`config.mk`:
```
export PLATFORM = ihp-sg13g2
export DESIGN_NAME = approx_err_meter_flat
export DESIGN_NICKNAME = d
export VERILOG_FILES = /design/src/rtl/approx_err_meter_if.sv /design/src/rtl/approx_err_meter.sv /design/src/flat_wrapper.sv
export SDC_FILE = /design/constraint.sdc
export NUM_CORES = 1
export LEC_CHECK = 0
export BUFFER_PORTS_ARGS = -buffer_cell sg13g2_buf_2
export CAP_MARGIN = 10
export CORE_MARGIN = 20
export CORE_UTILIZATION = 51
export DETAILED_ROUTE_END_ITERATION = 6
export GPL_ROUTABILITY_DRIVEN = 0
export PLACE_DENSITY = 0.79
export SETUP_SLACK_MARGIN = 0.02
export SLEW_MARGIN = 5
export SYNTH_ARGS = -nofsm -noshare
export SYNTH_HDL_FRONTEND = slang
export SYNTH_SLANG_ARGS = --single-unit
```
`constraint.sdc`:
```
create_clock -name clk -period 1.2 [get_ports clk]
set_input_delay 0.18 -clock clk [delete_from_list [all_inputs] [get_ports clk]]
set_output_delay 0.18 -clock clk [all_outputs]
set_load 0.005 [all_outputs]
```
`src/rtl/approx_err_meter_if.sv`:
```
// Operand/result bus of the approximate-adder error meter.
// master drives operands and handshakes; slave is the meter.
interface approx_err_meter_if;
  logic        start;
  logic        in_valid;
  logic        in_ready;
  logic [3:0]  a;
  logic [3:0]  b;
  logic        res_valid;
  logic        res_ready;
  logic [15:0] err_sum;
  logic [4:0]  err_max;
  logic [10:0] err_cnt;
  logic        busy;

  modport master (
    output start, in_valid, a, b, res_ready,
    input  in_ready, res_valid, err_sum, err_max, err_cnt, busy
  );

  modport slave (
    input  start, in_valid, a, b, res_ready,
    output in_ready, res_valid, err_sum, err_max, err_cnt, busy
  );
endinterface

```
`src/rtl/approx_err_meter.sv`:
```
// Measures |exact - approx| statistics of a lower-part-OR 4-bit adder over an
// N-sample window: error registered on accept, accumulated on the next edge.
module approx_err_meter #(
  parameter int unsigned P = 2,
  parameter int unsigned N = 16
) (
  input logic               clk,
  input logic               rst_n,
  approx_err_meter_if.slave bus
);
  localparam int unsigned OP_W  = 4;
  localparam int unsigned SUM_W = OP_W + 1;
  localparam int unsigned ACC_W = 16;
  localparam int unsigned CNT_W = 11;

  typedef enum logic [1:0] {IDLE, RUN, DRAIN, DONE} state_e;

  state_e             state_q;
  logic               in_ready_q;
  logic               res_valid_q;
  logic               busy_q;
  logic [ACC_W-1:0]   err_sum_q;
  logic [SUM_W-1:0]   err_max_q;
  logic [CNT_W-1:0]   err_cnt_q;
  logic [CNT_W-1:0]   smp_cnt_q;
  logic               s1_valid_q;
  logic [SUM_W-1:0]   s1_err_q;

  logic [SUM_W-1:0]   exact_c;
  logic [SUM_W-1:0]   approx_c;
  logic [SUM_W-1:0]   err_d;
  logic               carry_c;
  logic               accept_c;

  assign accept_c = bus.in_valid & in_ready_q;

  // Low P bits are OR-ed; the carry into bit P comes from the top approximated bit's AND.
  always_comb begin
    exact_c  = SUM_W'(bus.a) + SUM_W'(bus.b);
    approx_c = '0;
    carry_c  = 1'b0;
    for (int i = 0; i < int'(OP_W); i++) begin
      if (i < int'(P)) begin
        approx_c[i] = bus.a[i] | bus.b[i];
        carry_c     = bus.a[i] & bus.b[i];
      end else begin
        approx_c[i] = bus.a[i] ^ bus.b[i] ^ carry_c;
        carry_c     = (bus.a[i] & bus.b[i]) | (carry_c & (bus.a[i] ^ bus.b[i]));
      end
    end
    approx_c[OP_W] = carry_c;
    err_d = (exact_c >= approx_c) ? (exact_c - approx_c) : (approx_c - exact_c);
  end

  always_ff @(posedge clk) begin
    if (!rst_n) begin
      state_q     <= IDLE;
      in_ready_q  <= 1'b0;
      res_valid_q <= 1'b0;
      busy_q      <= 1'b0;
      err_sum_q   <= '0;
      err_max_q   <= '0;
      err_cnt_q   <= '0;
      smp_cnt_q   <= '0;
      s1_valid_q  <= 1'b0;
      s1_err_q    <= '0;
    end else begin
      s1_valid_q <= accept_c;
      if (accept_c) begin
        s1_err_q <= err_d;
      end

      if (s1_valid_q) begin
        err_sum_q <= err_sum_q + ACC_W'(s1_err_q);
        if (s1_err_q > err_max_q) begin
          err_max_q <= s1_err_q;
        end
        if (s1_err_q != '0) begin
          err_cnt_q <= err_cnt_q + CNT_W'(1);
        end
      end

      case (state_q)
        IDLE: begin
          if (bus.start) begin
            state_q    <= RUN;
            in_ready_q <= 1'b1;
            busy_q     <= 1'b1;
            err_sum_q  <= '0;
            err_max_q  <= '0;
            err_cnt_q  <= '0;
            smp_cnt_q  <= '0;
          end
        end
        RUN: begin
          if (accept_c) begin
            smp_cnt_q <= smp_cnt_q + CNT_W'(1);
            if (smp_cnt_q == CNT_W'(N - 1)) begin
              state_q    <= DRAIN;
              in_ready_q <= 1'b0;
            end
          end
        end
        DRAIN: begin
          state_q     <= DONE;
          res_valid_q <= 1'b1;
        end
        DONE: begin
          if (bus.res_ready) begin
            state_q     <= IDLE;
            res_valid_q <= 1'b0;
            busy_q      <= 1'b0;
          end
        end
        default: begin
          state_q <= IDLE;
        end
      endcase
    end
  end

  assign bus.in_ready  = in_ready_q;
  assign bus.res_valid = res_valid_q;
  assign bus.busy      = busy_q;
  assign bus.err_sum   = err_sum_q;
  assign bus.err_max   = err_max_q;
  assign bus.err_cnt   = err_cnt_q;
endmodule

```
`src/flat_wrapper.sv`:
```
// flat-port wrapper written by rule: the top's interface ports become plain ports
module approx_err_meter_flat 
#(
  parameter int unsigned P = 2,
  parameter int unsigned N = 16
)
  (clk, rst_n, bus_start, bus_in_valid, bus_a, bus_b, bus_res_ready, bus_in_ready, bus_res_valid, bus_err_sum, bus_err_max, bus_err_cnt, bus_busy);
  approx_err_meter_if bus_i ();
  input logic clk;
  input logic rst_n;
  input wire logic [$bits(bus_i.start)-1:0] bus_start;
  input wire logic [$bits(bus_i.in_valid)-1:0] bus_in_valid;
  input wire logic [$bits(bus_i.a)-1:0] bus_a;
  input wire logic [$bits(bus_i.b)-1:0] bus_b;
  input wire logic [$bits(bus_i.res_ready)-1:0] bus_res_ready;
  output wire logic [$bits(bus_i.in_ready)-1:0] bus_in_ready;
  output wire logic [$bits(bus_i.res_valid)-1:0] bus_res_valid;
  output wire logic [$bits(bus_i.err_sum)-1:0] bus_err_sum;
  output wire logic [$bits(bus_i.err_max)-1:0] bus_err_max;
  output wire logic [$bits(bus_i.err_cnt)-1:0] bus_err_cnt;
  output wire logic [$bits(bus_i.busy)-1:0] bus_busy;
  assign bus_i.start = bus_start;
  assign bus_i.in_valid = bus_in_valid;
  assign bus_i.a = bus_a;
  assign bus_i.b = bus_b;
  assign bus_i.res_ready = bus_res_ready;
  assign bus_in_ready = bus_i.in_ready;
  assign bus_res_valid = bus_i.res_valid;
  assign bus_err_sum = bus_i.err_sum;
  assign bus_err_max = bus_i.err_max;
  assign bus_err_cnt = bus_i.err_cnt;
  assign bus_busy = bus_i.busy;
  approx_err_meter #(.P(P), .N(N)) u_core (.clk(clk), .rst_n(rst_n), .bus(bus_i));
endmodule
```
==> impl_metrics.env, run 1 <==
export IMPL_tapcell_inserted=0
export IMPL_reg2regPathDepth=4
export IMPL_tritoncts_num_buffers=9
export IMPL_timing_final_max_slew_violations=0
export IMPL_worst_skew_pair_late_latency_ns=0.24
export IMPL_regToRegEndpoint="u_core.smp_cnt_q[7]"
export IMPL_finalNetCount=436
export IMPL_grt_resource_usage_total_pct=6.11
export IMPL_worst_r2r_setup_slack_ns=0.04
export IMPL_cp_data_arrival_time_ns=1.29
export IMPL_placedCellCount=407
export IMPL_report_power_total_w=0.00309
export IMPL_antennaDiodeCount=0
export IMPL_layout_core_utilization_pct=68.1
export IMPL_drive_gt1_share_pct=15.3
export IMPL_metal2_usage_pct=15.2
export IMPL_vias_per_cell=5.40
export IMPL_mean_post_synth_cell_area_um2=16.4
export IMPL_slew_headroom_pct=89.3
export IMPL_path_cells="nand3_1 -> a21o_1 -> nor4_1 -> mux2_1"
export IMPL_grt_setup_unrepaired="true"
export IMPL_io_pins=48
export IMPL_fmax_ghz=0.860
export IMPL_dieWidth_um=137
export IMPL_synth_top_cell_by_area="sg13g2_dfrbpq_1"
export IMPL_initial_antenna_violation_count=0
export IMPL_hold_viol_final=0
export IMPL_grt_pass1_wl_mm=13.3
export IMPL_drt_pre_antenna_iters=4
export IMPL_seq_area_frac_synth_pct=52.0
export IMPL_synth_simple_gate_area_share_pct=25.5
export IMPL_critical_path_end_type="flop"
export IMPL_global_route_overflow_total=0
export IMPL_clock_tree_htree_level_count=3
export IMPL_finalCriticalPeriod_ns=1.16
export IMPL_min_path_type="primary input to flop"
export IMPL_clk_pin_slew_worst_paths_ns=0.05
export IMPL_irDropWorstVdd_uv=4780
export IMPL_startpoint="u_core.state_q[0]"
export IMPL_finalHoldWorstSlack_ns=0.124
export IMPL_post_synth_xor_area_fraction_pct=3.63
export IMPL_max_cap_viol_count=0
export IMPL_cp_data_required_time_ns=1.33
export IMPL_yosys_register_bits=51
export IMPL_start_util_pct=54.9
export IMPL_die_area_mm2=0.0188
export IMPL_sw_frac_of_total_pct=14.9
export IMPL_reg2reg_from="u_core.state_q[0]"
export IMPL_synth_unique_cells=30
export IMPL_clock_tree_buffer_depth=2
export IMPL_crit_path_max_fanout=8
export IMPL_comb_power_share_pct=3.8
export IMPL_maximum_number_of_pins_on_one_net_before_global_route_repair=9
export IMPL_critical_path_top_delay_family="simple AND/OR/NAND/NOR gates"
export IMPL_count_of_routing_violations_after_the_opening_detailed_route_iteration=143
export IMPL_outcome="complete, no violations"
export IMPL_route_detailed_wl_per_inst_um=19.4
export IMPL_place_hpwl_mm=6.38
export IMPL_routed_wirelength_mm=8.27
export IMPL_syn_inst=292
export IMPL_layout_area_overhead_vs_synth_pct=24.2
export IMPL_globalRoutemetal3Util_pct=9.89
export IMPL_chip_height_um=137
export IMPL_grt_most_used_layer="Metal2"
export IMPL_final_min_period_over_clock_period_pct=96.9
export IMPL_tritoncts="built"
export IMPL_fanout_violations=0
export IMPL_power_leakage_nw=196
export IMPL_power_per_cell_area_mw_per_mm2=518
export IMPL_layout_cell_area_non_filler_mm2=0.00596
export IMPL_synth_compound_area_share_pct=9.37
export IMPL_yosys_warnings=1
export IMPL_via_count=2301
export IMPL_cpPeakStageDelay_ns=0.26
export IMPL_timing_critical_path_to="u_core.smp_cnt_q[7]"
export IMPL_launch_point_of_the_worst_hold_path="rst_n"
export IMPL_power_frac_clock_pct=21.5
export IMPL_post_detailed_route_count_of_antenna_violating_nets=0
export IMPL_dominantRegCellSynth="sg13g2_dfrbpq_1"
export IMPL_synth_area_mm2=0.00480
export IMPL_postCtsHoldBufs=0
export IMPL_skew_ns=0.00652
export IMPL_synth_top_cells_by_area="sg13g2_dfrbpq_1 (52%), sg13g2_nor2_1 (5.7%), sg13g2_mux2_1 (4.9%)"
export IMPL_drc=0
export IMPL_post_place_cell_area_mm2=0.00573
export IMPL_number_of_buffer_cells_added_on_primary_ports=43
export IMPL_critical_path_buf_inv_count=0
export IMPL_cts_root_buffer="sg13g2_buf_4"
export IMPL_timing_worst_setup_path_type="flop to flop"
export IMPL_final_cell_count_no_fill=426
export IMPL_yosys_area_top_type_share_pct=52.0
export IMPL_crit_path_top_delay_cell="sg13g2_nor4_1"
export IMPL_cell_internal_pwr_w=0.00263
export IMPL_core_rowCount=24
export IMPL_muxShareOfSynthArea_pct=4.91
export IMPL_max_slew_worst_pin_slew_ns=0.268
export IMPL_grt_pass1_vias=2259
export IMPL_synth_comb_area_leader="simple AND/OR/NAND/NOR gates"
export IMPL_p_switching_w=0.000461
export IMPL_core_area_mm2=0.00875
export IMPL_use_metal4_pct=0
export IMPL_share_seq_of_total_power_pct=74.7
export IMPL_report_final_setup_viol=0
export IMPL_count_of_clock_tree_sinks=51
export IMPL_timing_critical_path_from_type="flop"
export IMPL_critical_path_stages=4
## kinds of logic after synthesis
kind of cell | Yosys count
AO/OA/AOI/OAI | 47
multiplexers | 13
flip-flops | 51
AND/OR/NAND/NOR | 134
buffers and inverters | 34
XOR/XNOR | 12
other | 1
## flip-flops by register name, summed over array words and instances (netlist names), 2 cells and up
register            cells
u_core.bus.err_cnt     11
u_core.bus.err_max      5
u_core.bus.err_sum     16
u_core.s1_err_q         2
u_core.smp_cnt_q       11
u_core.state_q          2
## layout by cell type, fill, tap and decap left out, types with 5 or more instances in the layout
cell type	netlist	final
sg13g2_tiehi	1	51
sg13g2_dfrbpq_1	51	50
sg13g2_buf_2	3	47
sg13g2_nor2_1	38	38
sg13g2_buf_1	8	32
sg13g2_inv_1	23	28
sg13g2_o21ai_1	21	21
sg13g2_a21oi_1	19	19
sg13g2_nand2_1	18	18
sg13g2_and2_1	14	14
sg13g2_nand3_1	13	13
sg13g2_mux2_1	13	13
sg13g2_nor4_1	12	10
sg13g2_or3_1	10	10
sg13g2_xnor2_1	10	10
sg13g2_buf_4	0	10
sg13g2_nor3_1	10	9
sg13g2_nand4_1	5	5
## area by class of cell
type	instances	area (um2)
Multi-Input combinational cell	206	2110
Timing Repair Buffer	81	697
Inverter	23	125
Tie cell	51	370
Fill cell	445	2790
Sequential cell	51	2500
Clock inverter	5	27.2
Clock buffer	9	131
## metrics by stage
| step | setup TNS, ns | setup slack, ns |
|---|---|---|
| finish | 0 | 0.0371 |
| global placement | 0 | 0.0462 |
| global route | -0.0130 | -0.0121 |
| floorplan | 0 | 0.109 |
| CTS | 0 | 0.0262 |
| detailed placement | 0 | 0.0108 |
## timing repair
item,in CTS,in global routing
endpoints found under the hold margin,0,0
pin swaps,0,4
endpoints found under the setup margin,1,30
gates resized for setup,1,5
setup buffers,0,5
## synth_stat cells (3+ instances only)
| library cell | number |
|---|---|
| sg13g2_nand3_1 | 13 |
| sg13g2_nor3_1 | 10 |
| sg13g2_nand4_1 | 5 |
| sg13g2_o21ai_1 | 21 |
| sg13g2_inv_1 | 23 |
| sg13g2_nor2_1 | 38 |
| sg13g2_xnor2_1 | 10 |
| sg13g2_buf_2 | 3 |
| sg13g2_a21o_1 | 4 |
| sg13g2_nand2_1 | 18 |
| sg13g2_a21oi_1 | 19 |
| sg13g2_or3_1 | 10 |
| sg13g2_nor4_1 | 12 |
| sg13g2_mux2_1 | 13 |
| sg13g2_and2_1 | 14 |
| sg13g2_dfrbpq_1 | 51 |
| sg13g2_buf_1 | 8 |
## worst reg2reg max path: stages (launching register included)
cell and delay [ns]:
sg13g2_dfrbpq_1 0.22, sg13g2_nand3_1 0.13, sg13g2_a21o_1 0.24, sg13g2_nor4_1 0.26
sg13g2_mux2_1 0.21
## routing by layer
| metal | wire (um) | up-vias |
|---|---|---|
| Metal1 | - | 1257 |
| Metal2 | 4420 | 988 |
| Metal3 | 3610 | 56 |
| Metal4 | 232 | 0 |
| Metal5 | 0 | - |
## worst min-delay path by stage
stage,end,slack [ns],cells after the start
after detailed placement,u_core.bus.err_max[3],0.30,1
after global routing,u_core.s1_err_q[1],0.1,2
final,u_core.s1_err_q[1],0.12,2
after floorplan,u_core.s1_err_q[1],0.27,1
after global placement,u_core.bus.err_max[3],0.29,1
after CTS,u_core.s1_err_q[1],0.11,2
## power by group through the flow
stage | logic, W | clock network (W) | registers (W)
2_1_floorplan | 0.0000688 | 0 | 0.00234
3_3_place_gp | 0.000110 | 0 | 0.00234
3_5_place_dp | 0.000114 | 0 | 0.00234
4_1_cts | 0.000114 | 0.000690 | 0.00231
5_1_grt | 0.000134 | 0.000747 | 0.00230
6_report | 0.000117 | 0.000665 | 0.00231
No activity file was read; power rests on OpenSTA's default activity.
==> inputs of run 2 (changes only) <==
--- a/config.mk
+++ b/config.mk
@@ -7,6 +7,7 @@
 export LEC_CHECK = 0
 export BUFFER_PORTS_ARGS = -buffer_cell sg13g2_buf_2
 export CAP_MARGIN = 10
+export CORE_ASPECT_RATIO = 1.25
 export CORE_MARGIN = 20
 export CORE_UTILIZATION = 51
 export DETAILED_ROUTE_END_ITERATION = 6
==> constraint.sdc (replaced) <==
create_clock -name clk -period 1.2 [get_ports clk]
set_input_delay 0.18 -clock clk [delete_from_list [all_inputs] [get_ports clk]]
set_output_delay 0.18 -clock clk [all_outputs]
set_load 0.01 [all_outputs]
==> impl_metrics.env, run 2 (synthesis results as in run 1) <==
export IMPL_tapcell_inserted=0
export IMPL_dp_worst_setup_slack_ns=0.0692
export IMPL_drc=0
export IMPL_drt_pre_antenna_iters=4
export IMPL_via_count=2225
export IMPL_worst_r2r_setup_slack_ns=0.07
export IMPL_layout_commonest_cell="sg13g2_tiehi"
export IMPL_min_path_type="primary input to flop"
export IMPL_tritoncts="built"
export IMPL_report_final_setup_viol=0
export IMPL_grt_setup_unrepaired="true"
export IMPL_antennaDiodeCount=0
export IMPL_crit_path_max_fanout=4
export IMPL_global_route_overflow_total=0
export IMPL_final_min_period_over_clock_period_pct=94.0
export IMPL_routed_wirelength_mm=8.44
export IMPL_cp_data_arrival_time_ns=1.25
export IMPL_number_of_buffer_cells_added_on_primary_ports=43
export IMPL_maximum_number_of_pins_on_one_net_before_global_route_repair=9
export IMPL_max_cap_viol_count=0
export IMPL_skew_ns=0.00222
export IMPL_cp_data_required_time_ns=1.32
export IMPL_timing_final_max_slew_violations=0
export IMPL_commonest_cells_after_routing_fill_and_taps_aside="sg13g2_tiehi (51), sg13g2_dfrbpq_1 (50), sg13g2_buf_2 (45), sg13g2_nor2_1 (38), sg13g2_buf_1 (34)"
export IMPL_cpPeakStageDelay_ns=0.21
export IMPL_start_util_pct=54.4
export IMPL_core_rowCount=27
export IMPL_critical_path_top_delay_family="simple AND/OR/NAND/NOR gates"
export IMPL_max_slew_worst_pin_slew_ns=0.243
export IMPL_metal4RoutedLength_um=88
export IMPL_slew_headroom_pct=90.3
export IMPL_irDropWorstVdd_uv=3170
export IMPL_die_area_mm2=0.0188
export IMPL_fmax_ghz=0.886
export IMPL_wl_metal2_mm=4.97
export IMPL_power_per_cell_area_mw_per_mm2=517
export IMPL_layout_cell_area_non_filler_mm2=0.00596
export IMPL_layout_filler_cells=438
export IMPL_path_cells="and4_2 -> nand3_1 -> buf_1 -> nor4_1 -> mux2_1"
export IMPL_fanout_violations=0
export IMPL_timing_worst_setup_path_type="flop to flop"
export IMPL_route_detailed_wl_per_inst_um=19.8
export IMPL_clock_tree_buffer_depth=2
export IMPL_critical_path_end_type="flop"
export IMPL_report_power_total_w=0.00308
export IMPL_dieWidth_um=127
export IMPL_outcome="complete, no violations"
export IMPL_place_hpwl_mm=6.57
export IMPL_dr_wl_metal3_mm=3.38
export IMPL_totalNegativeSetupSlack_ns=0
export IMPL_finalHoldWorstSlack_ns=0.120
export IMPL_timing_critical_path_from_type="flop"
export IMPL_finalCriticalPeriod_ns=1.13
export IMPL_initial_antenna_violation_count=0
export IMPL_chip_height_um=148
export IMPL_grt_pass1_vias=2282
export IMPL_post_place_cell_area_mm2=0.00576
export IMPL_io_pins=48
export IMPL_tritoncts_num_buffers=9
export IMPL_hold_viol_final=0
export IMPL_core_area_mm2=0.00882
export IMPL_worst_skew_pair_late_latency_ns=0.23
export IMPL_clk_pin_slew_worst_paths_ns=0.05
export IMPL_crit_path_top_delay_cell="sg13g2_and4_2"
export IMPL_drive_gt1_share_pct=14.6
export IMPL_grt_pass1_wl_mm=13.4
export IMPL_power_leakage_nw=205
export IMPL_count_of_clock_tree_sinks=51
export IMPL_cts_root_buffer="sg13g2_buf_4"
export IMPL_count_of_routing_violations_after_the_opening_detailed_route_iteration=114
export IMPL_critical_path_buf_inv_count=1
export IMPL_post_detailed_route_count_of_antenna_violating_nets=0
export IMPL_worst_slack_ns=0.0716
export IMPL_vias_per_cell=5.22
export IMPL_finalNetCount=436
export IMPL_grt_resource_usage_total_pct=6.34
export IMPL_clock_tree_htree_level_count=3
export IMPL_layout_area_overhead_vs_synth_pct=24.2
export IMPL_largest_register_ff_count=16
export IMPL_postCtsHoldBufs=0
-- run 2: changes by cell type in the layout (fill, tap and decap cells not counted) --
| cell | change |
|---|---|
| sg13g2_buf_1 | +2 |
| sg13g2_buf_2 | -2 |
| sg13g2_buf_4 | -1 |
| sg13g2_buf_8 | +1 |
| sg13g2_nor3_1 | +1 |
| sg13g2_nor3_2 | -1 |
-- run 2: report_power, final --
part | internal [W] | switching (W)
clock | 0.000289 | 0.000362
sequential | 0.00230 | 0.00000762
combinational | 0.0000387 | 0.0000802
total | 0.00263 | 0.000450
-- run 2: layer usage --
| layer | share of wire, % | vias up | GRT usage, % |
|---|---|---|---|
| Metal4 | 1.0 | 0 | 0 |
| Metal2 | 59 | 955 | 17.2 |
| Metal3 | 40 | 16 | 9.19 |
| Metal5 | 0 | - | 0 |
| Metal1 | - | 1254 | - |
-- run 2: path summary, 6_finish.rpt --
check / from / endpoint / depth (start not counted)
setup / recovery: u_core.bus.err_sum[6] / u_core.bus.err_sum[14] / 5
hold / removal: rst_n / u_core.s1_err_q[1] / 2
setup reg to reg: u_core.bus.err_sum[6] / u_core.bus.err_sum[14] / 5
hold reg to reg: u_core.bus.err_max[4] / u_core.bus.err_max[4] / 1
-- run 2: through the flow --
step                      std cells  util, %
after global placement          410     65.4
final                           426     67.6
after CTS                       424     67.2
after floorplan                 342        -
after detailed placement        410     65.4
after global routing            426     67.6
-- run 2: final cells by class --
cell class | count | area, um2 | share of cell area, %
timing repair buffer | 81 | 702 | 11.8
clock inverter | 5 | 27.2 | 0.456
multi-input combinational | 206 | 2110 | 35.3
sequential | 51 | 2500 | 41.9
inverter | 23 | 125 | 2.10
tie | 51 | 370 | 6.21
clock buffer | 9 | 131 | 2.19
-- run 2: repair_timing --
item,4_1_cts,5_1_grt
setup buffers,0,2
setup endpoints to repair,0,9
resized for setup,0,4
==> inputs of run 3 (changes only) <==
--- a/config.mk
+++ b/config.mk
@@ -8,11 +8,11 @@
 export BUFFER_PORTS_ARGS = -buffer_cell sg13g2_buf_2
 export CAP_MARGIN = 10
 export CORE_ASPECT_RATIO = 1.25
-export CORE_MARGIN = 20
 export CORE_UTILIZATION = 51
 export DETAILED_ROUTE_END_ITERATION = 6
 export GPL_ROUTABILITY_DRIVEN = 0
 export PLACE_DENSITY = 0.79
+export RECOVER_POWER = 100
 export SETUP_SLACK_MARGIN = 0.02
 export SLEW_MARGIN = 5
 export SYNTH_ARGS = -nofsm -noshare
==> impl_metrics.env, run 3 (synthesis results as in run 1) <==
export IMPL_min_path_type="primary input to flop"
export IMPL_grt_most_used_layer="Metal2"
export IMPL_tritoncts="built"
export IMPL_dieWidth_um=122
export IMPL_grt_pass1_wl_mm=13.4
export IMPL_maximum_number_of_pins_on_one_net_before_global_route_repair=9
export IMPL_use_metal4_pct=0
export IMPL_layout_commonest_cell="sg13g2_buf_1"
export IMPL_slew_headroom_pct=87.4
export IMPL_layout_area_overhead_vs_synth_pct=24.3
export IMPL_post_detailed_route_count_of_antenna_violating_nets=0
export IMPL_start_util_pct=52.5
export IMPL_metal2_usage_pct=19.3
export IMPL_finalCriticalPeriod_ns=1.12
export IMPL_hold_viol_final=0
export IMPL_count_of_routing_violations_after_the_opening_detailed_route_iteration=123
export IMPL_power_leakage_nw=220
export IMPL_final_min_period_over_clock_period_pct=93.2
export IMPL_core_rowCount=28
export IMPL_share_seq_of_total_power_pct=74.8
export IMPL_grt_resource_usage_total_pct=6.76
export IMPL_max_slew_worst_pin_slew_ns=0.316
export IMPL_crit_path_top_delay_cell="sg13g2_dfrbpq_2"
export IMPL_cts_root_buffer="sg13g2_buf_4"
export IMPL_timing_final_max_slew_violations=0
export IMPL_drc=0
export IMPL_timing_worst_setup_path_type="flop to flop"
export IMPL_postCtsHoldBufs=0
export IMPL_chip_height_um=143
export IMPL_outcome="complete, no violations"
export IMPL_grt_setup_unrepaired="true"
export IMPL_tritoncts_num_buffers=9
export IMPL_crit_path_max_fanout=8
export IMPL_irDropWorstVdd_uv=5150
export IMPL_worst_skew_pair_late_latency_ns=0.23
export IMPL_max_cap_viol_count=0
export IMPL_finalHoldWorstSlack_ns=0.116
export IMPL_tapcell_inserted=0
export IMPL_critical_path_top_delay_family="simple AND/OR/NAND/NOR gates"
export IMPL_power_per_cell_area_mw_per_mm2=518
export IMPL_fanout_violations=0
export IMPL_p_switching_w=0.000456
export IMPL_fmax_ghz=0.894
export IMPL_clock_tree_buffer_depth=2
export IMPL_die_area_mm2=0.0175
export IMPL_initial_antenna_violation_count=0
export IMPL_report_final_setup_viol=0
export IMPL_clk_pin_slew_worst_paths_ns=0.05
export IMPL_cp_data_required_time_ns=1.32
export IMPL_power_frac_clock_pct=21.3
export IMPL_commonest_cells_after_routing_fill_and_taps_aside="sg13g2_buf_1 (67), sg13g2_tiehi (51), sg13g2_dfrbpq_1 (48), sg13g2_nor2_1 (38), sg13g2_inv_1 (28)"
export IMPL_drt_pre_antenna_iters=4
export IMPL_comb_power_share_pct=3.9
export IMPL_cp_data_arrival_time_ns=1.24
export IMPL_number_of_buffer_cells_added_on_primary_ports=43
export IMPL_cell_internal_pwr_w=0.00264
export IMPL_finalNetCount=439
export IMPL_timing_critical_path_from_type="flop"
export IMPL_via_count=2275
export IMPL_vias_per_cell=5.30
export IMPL_io_pins=48
export IMPL_place_hpwl_mm=6.46
export IMPL_path_cells="nand3_1 -> a21o_1 -> nor4_1 -> mux2_1"
export IMPL_largest_register_ff_count=16
export IMPL_routed_wirelength_mm=8.25
export IMPL_count_of_clock_tree_sinks=51
export IMPL_grt_pass1_vias=2232
export IMPL_totalNegativeSetupSlack_ns=0
export IMPL_critical_path_end_type="flop"
export IMPL_clock_tree_htree_level_count=3
export IMPL_route_detailed_wl_per_inst_um=19.2
export IMPL_sw_frac_of_total_pct=14.8
export IMPL_skew_ns=0.00770
export IMPL_layout_core_utilization_pct=65.2
export IMPL_antennaDiodeCount=0
export IMPL_critical_path_buf_inv_count=0
export IMPL_drive_gt1_share_pct=8.39
export IMPL_globalRoutemetal3Util_pct=8.93
export IMPL_global_route_overflow_total=0
export IMPL_core_area_mm2=0.00914
export IMPL_cpPeakStageDelay_ns=0.23
==> run 3: changes by cell type in the layout (fill, tap and decap cells not counted) <==
cell	change
sg13g2_buf_1	+33
sg13g2_buf_2	-31
sg13g2_buf_8	+1
sg13g2_dfrbpq_1	-2
sg13g2_dfrbpq_2	+2
sg13g2_nor3_1	-1
sg13g2_nor3_2	+1
sg13g2_nor4_1	-1
sg13g2_nor4_2	+1
==> run 3: per-stage QoR <==
stage / instance area [um2] / std cells / worst slack [ns] / total power [W]
final: 5970 / 429 / 0.0817 / 0.00309
after global routing: 5970 / 429 / 0.00755 / 0.00318
after detailed placement: 5760 / 407 / 0.0406 / 0.00246
after CTS: 5930 / 422 / 0.0285 / 0.00311
after floorplan: 5160 / 342 / 0.0868 / 0.00241
after global placement: 5760 / 407 / 0.0799 / 0.00246
==> run 3: final timing paths <==
path	startpoint	endpoint	slack [ns]	depth (start not counted)
setup / recovery	u_core.state_q[0]	u_core.smp_cnt_q[10]	0.08	4
hold / removal	rst_n	u_core.s1_err_q[1]	0.12	2
setup reg to reg	u_core.state_q[0]	u_core.smp_cnt_q[10]	0.08	4
hold reg to reg	u_core.bus.err_max[4]	u_core.bus.err_max[4]	0.30	1
==> run 3: final cells by class <==
| cell class | instances | area (um2) |
|---|---|---|
| Inverter | 23 | 125 |
| Multi-Input combinational cell | 206 | 2120 |
| Sequential cell | 51 | 2500 |
| Timing Repair Buffer | 84 | 684 |
| Fill cell | 476 | 3180 |
| Clock buffer | 9 | 131 |
| Clock inverter | 5 | 27.2 |
| Tie cell | 51 | 370 |
==> run 3: timing repair <==
action | CTS | global route
gates resized for setup | 0 | 11
pin swaps | 1 | 3
cloned | 0 | 0
setup endpoints to repair | 1 | 21
setup buffers | 1 | 7
hold endpoints to repair | 0 | 0
==> run 3: per-layer routing <==
layer   vias to the layer above  wire [um]
Metal1                     1264          -
Metal4                        0        198
Metal3                       40       3180
Metal2                      971       4870
Metal5                        -          0
==> run 3: power by group through the flow <==
stage / Sequential [W] / Combinational, W / Clock [W]
after floorplan: 0.00234 / 0.0000688 / 0
after global placement: 0.00234 / 0.000118 / 0
after detailed placement: 0.00234 / 0.000120 / 0
after CTS: 0.00231 / 0.000120 / 0.000680
after global routing: 0.00231 / 0.000138 / 0.000736
final: 0.00231 / 0.000121 / 0.000659
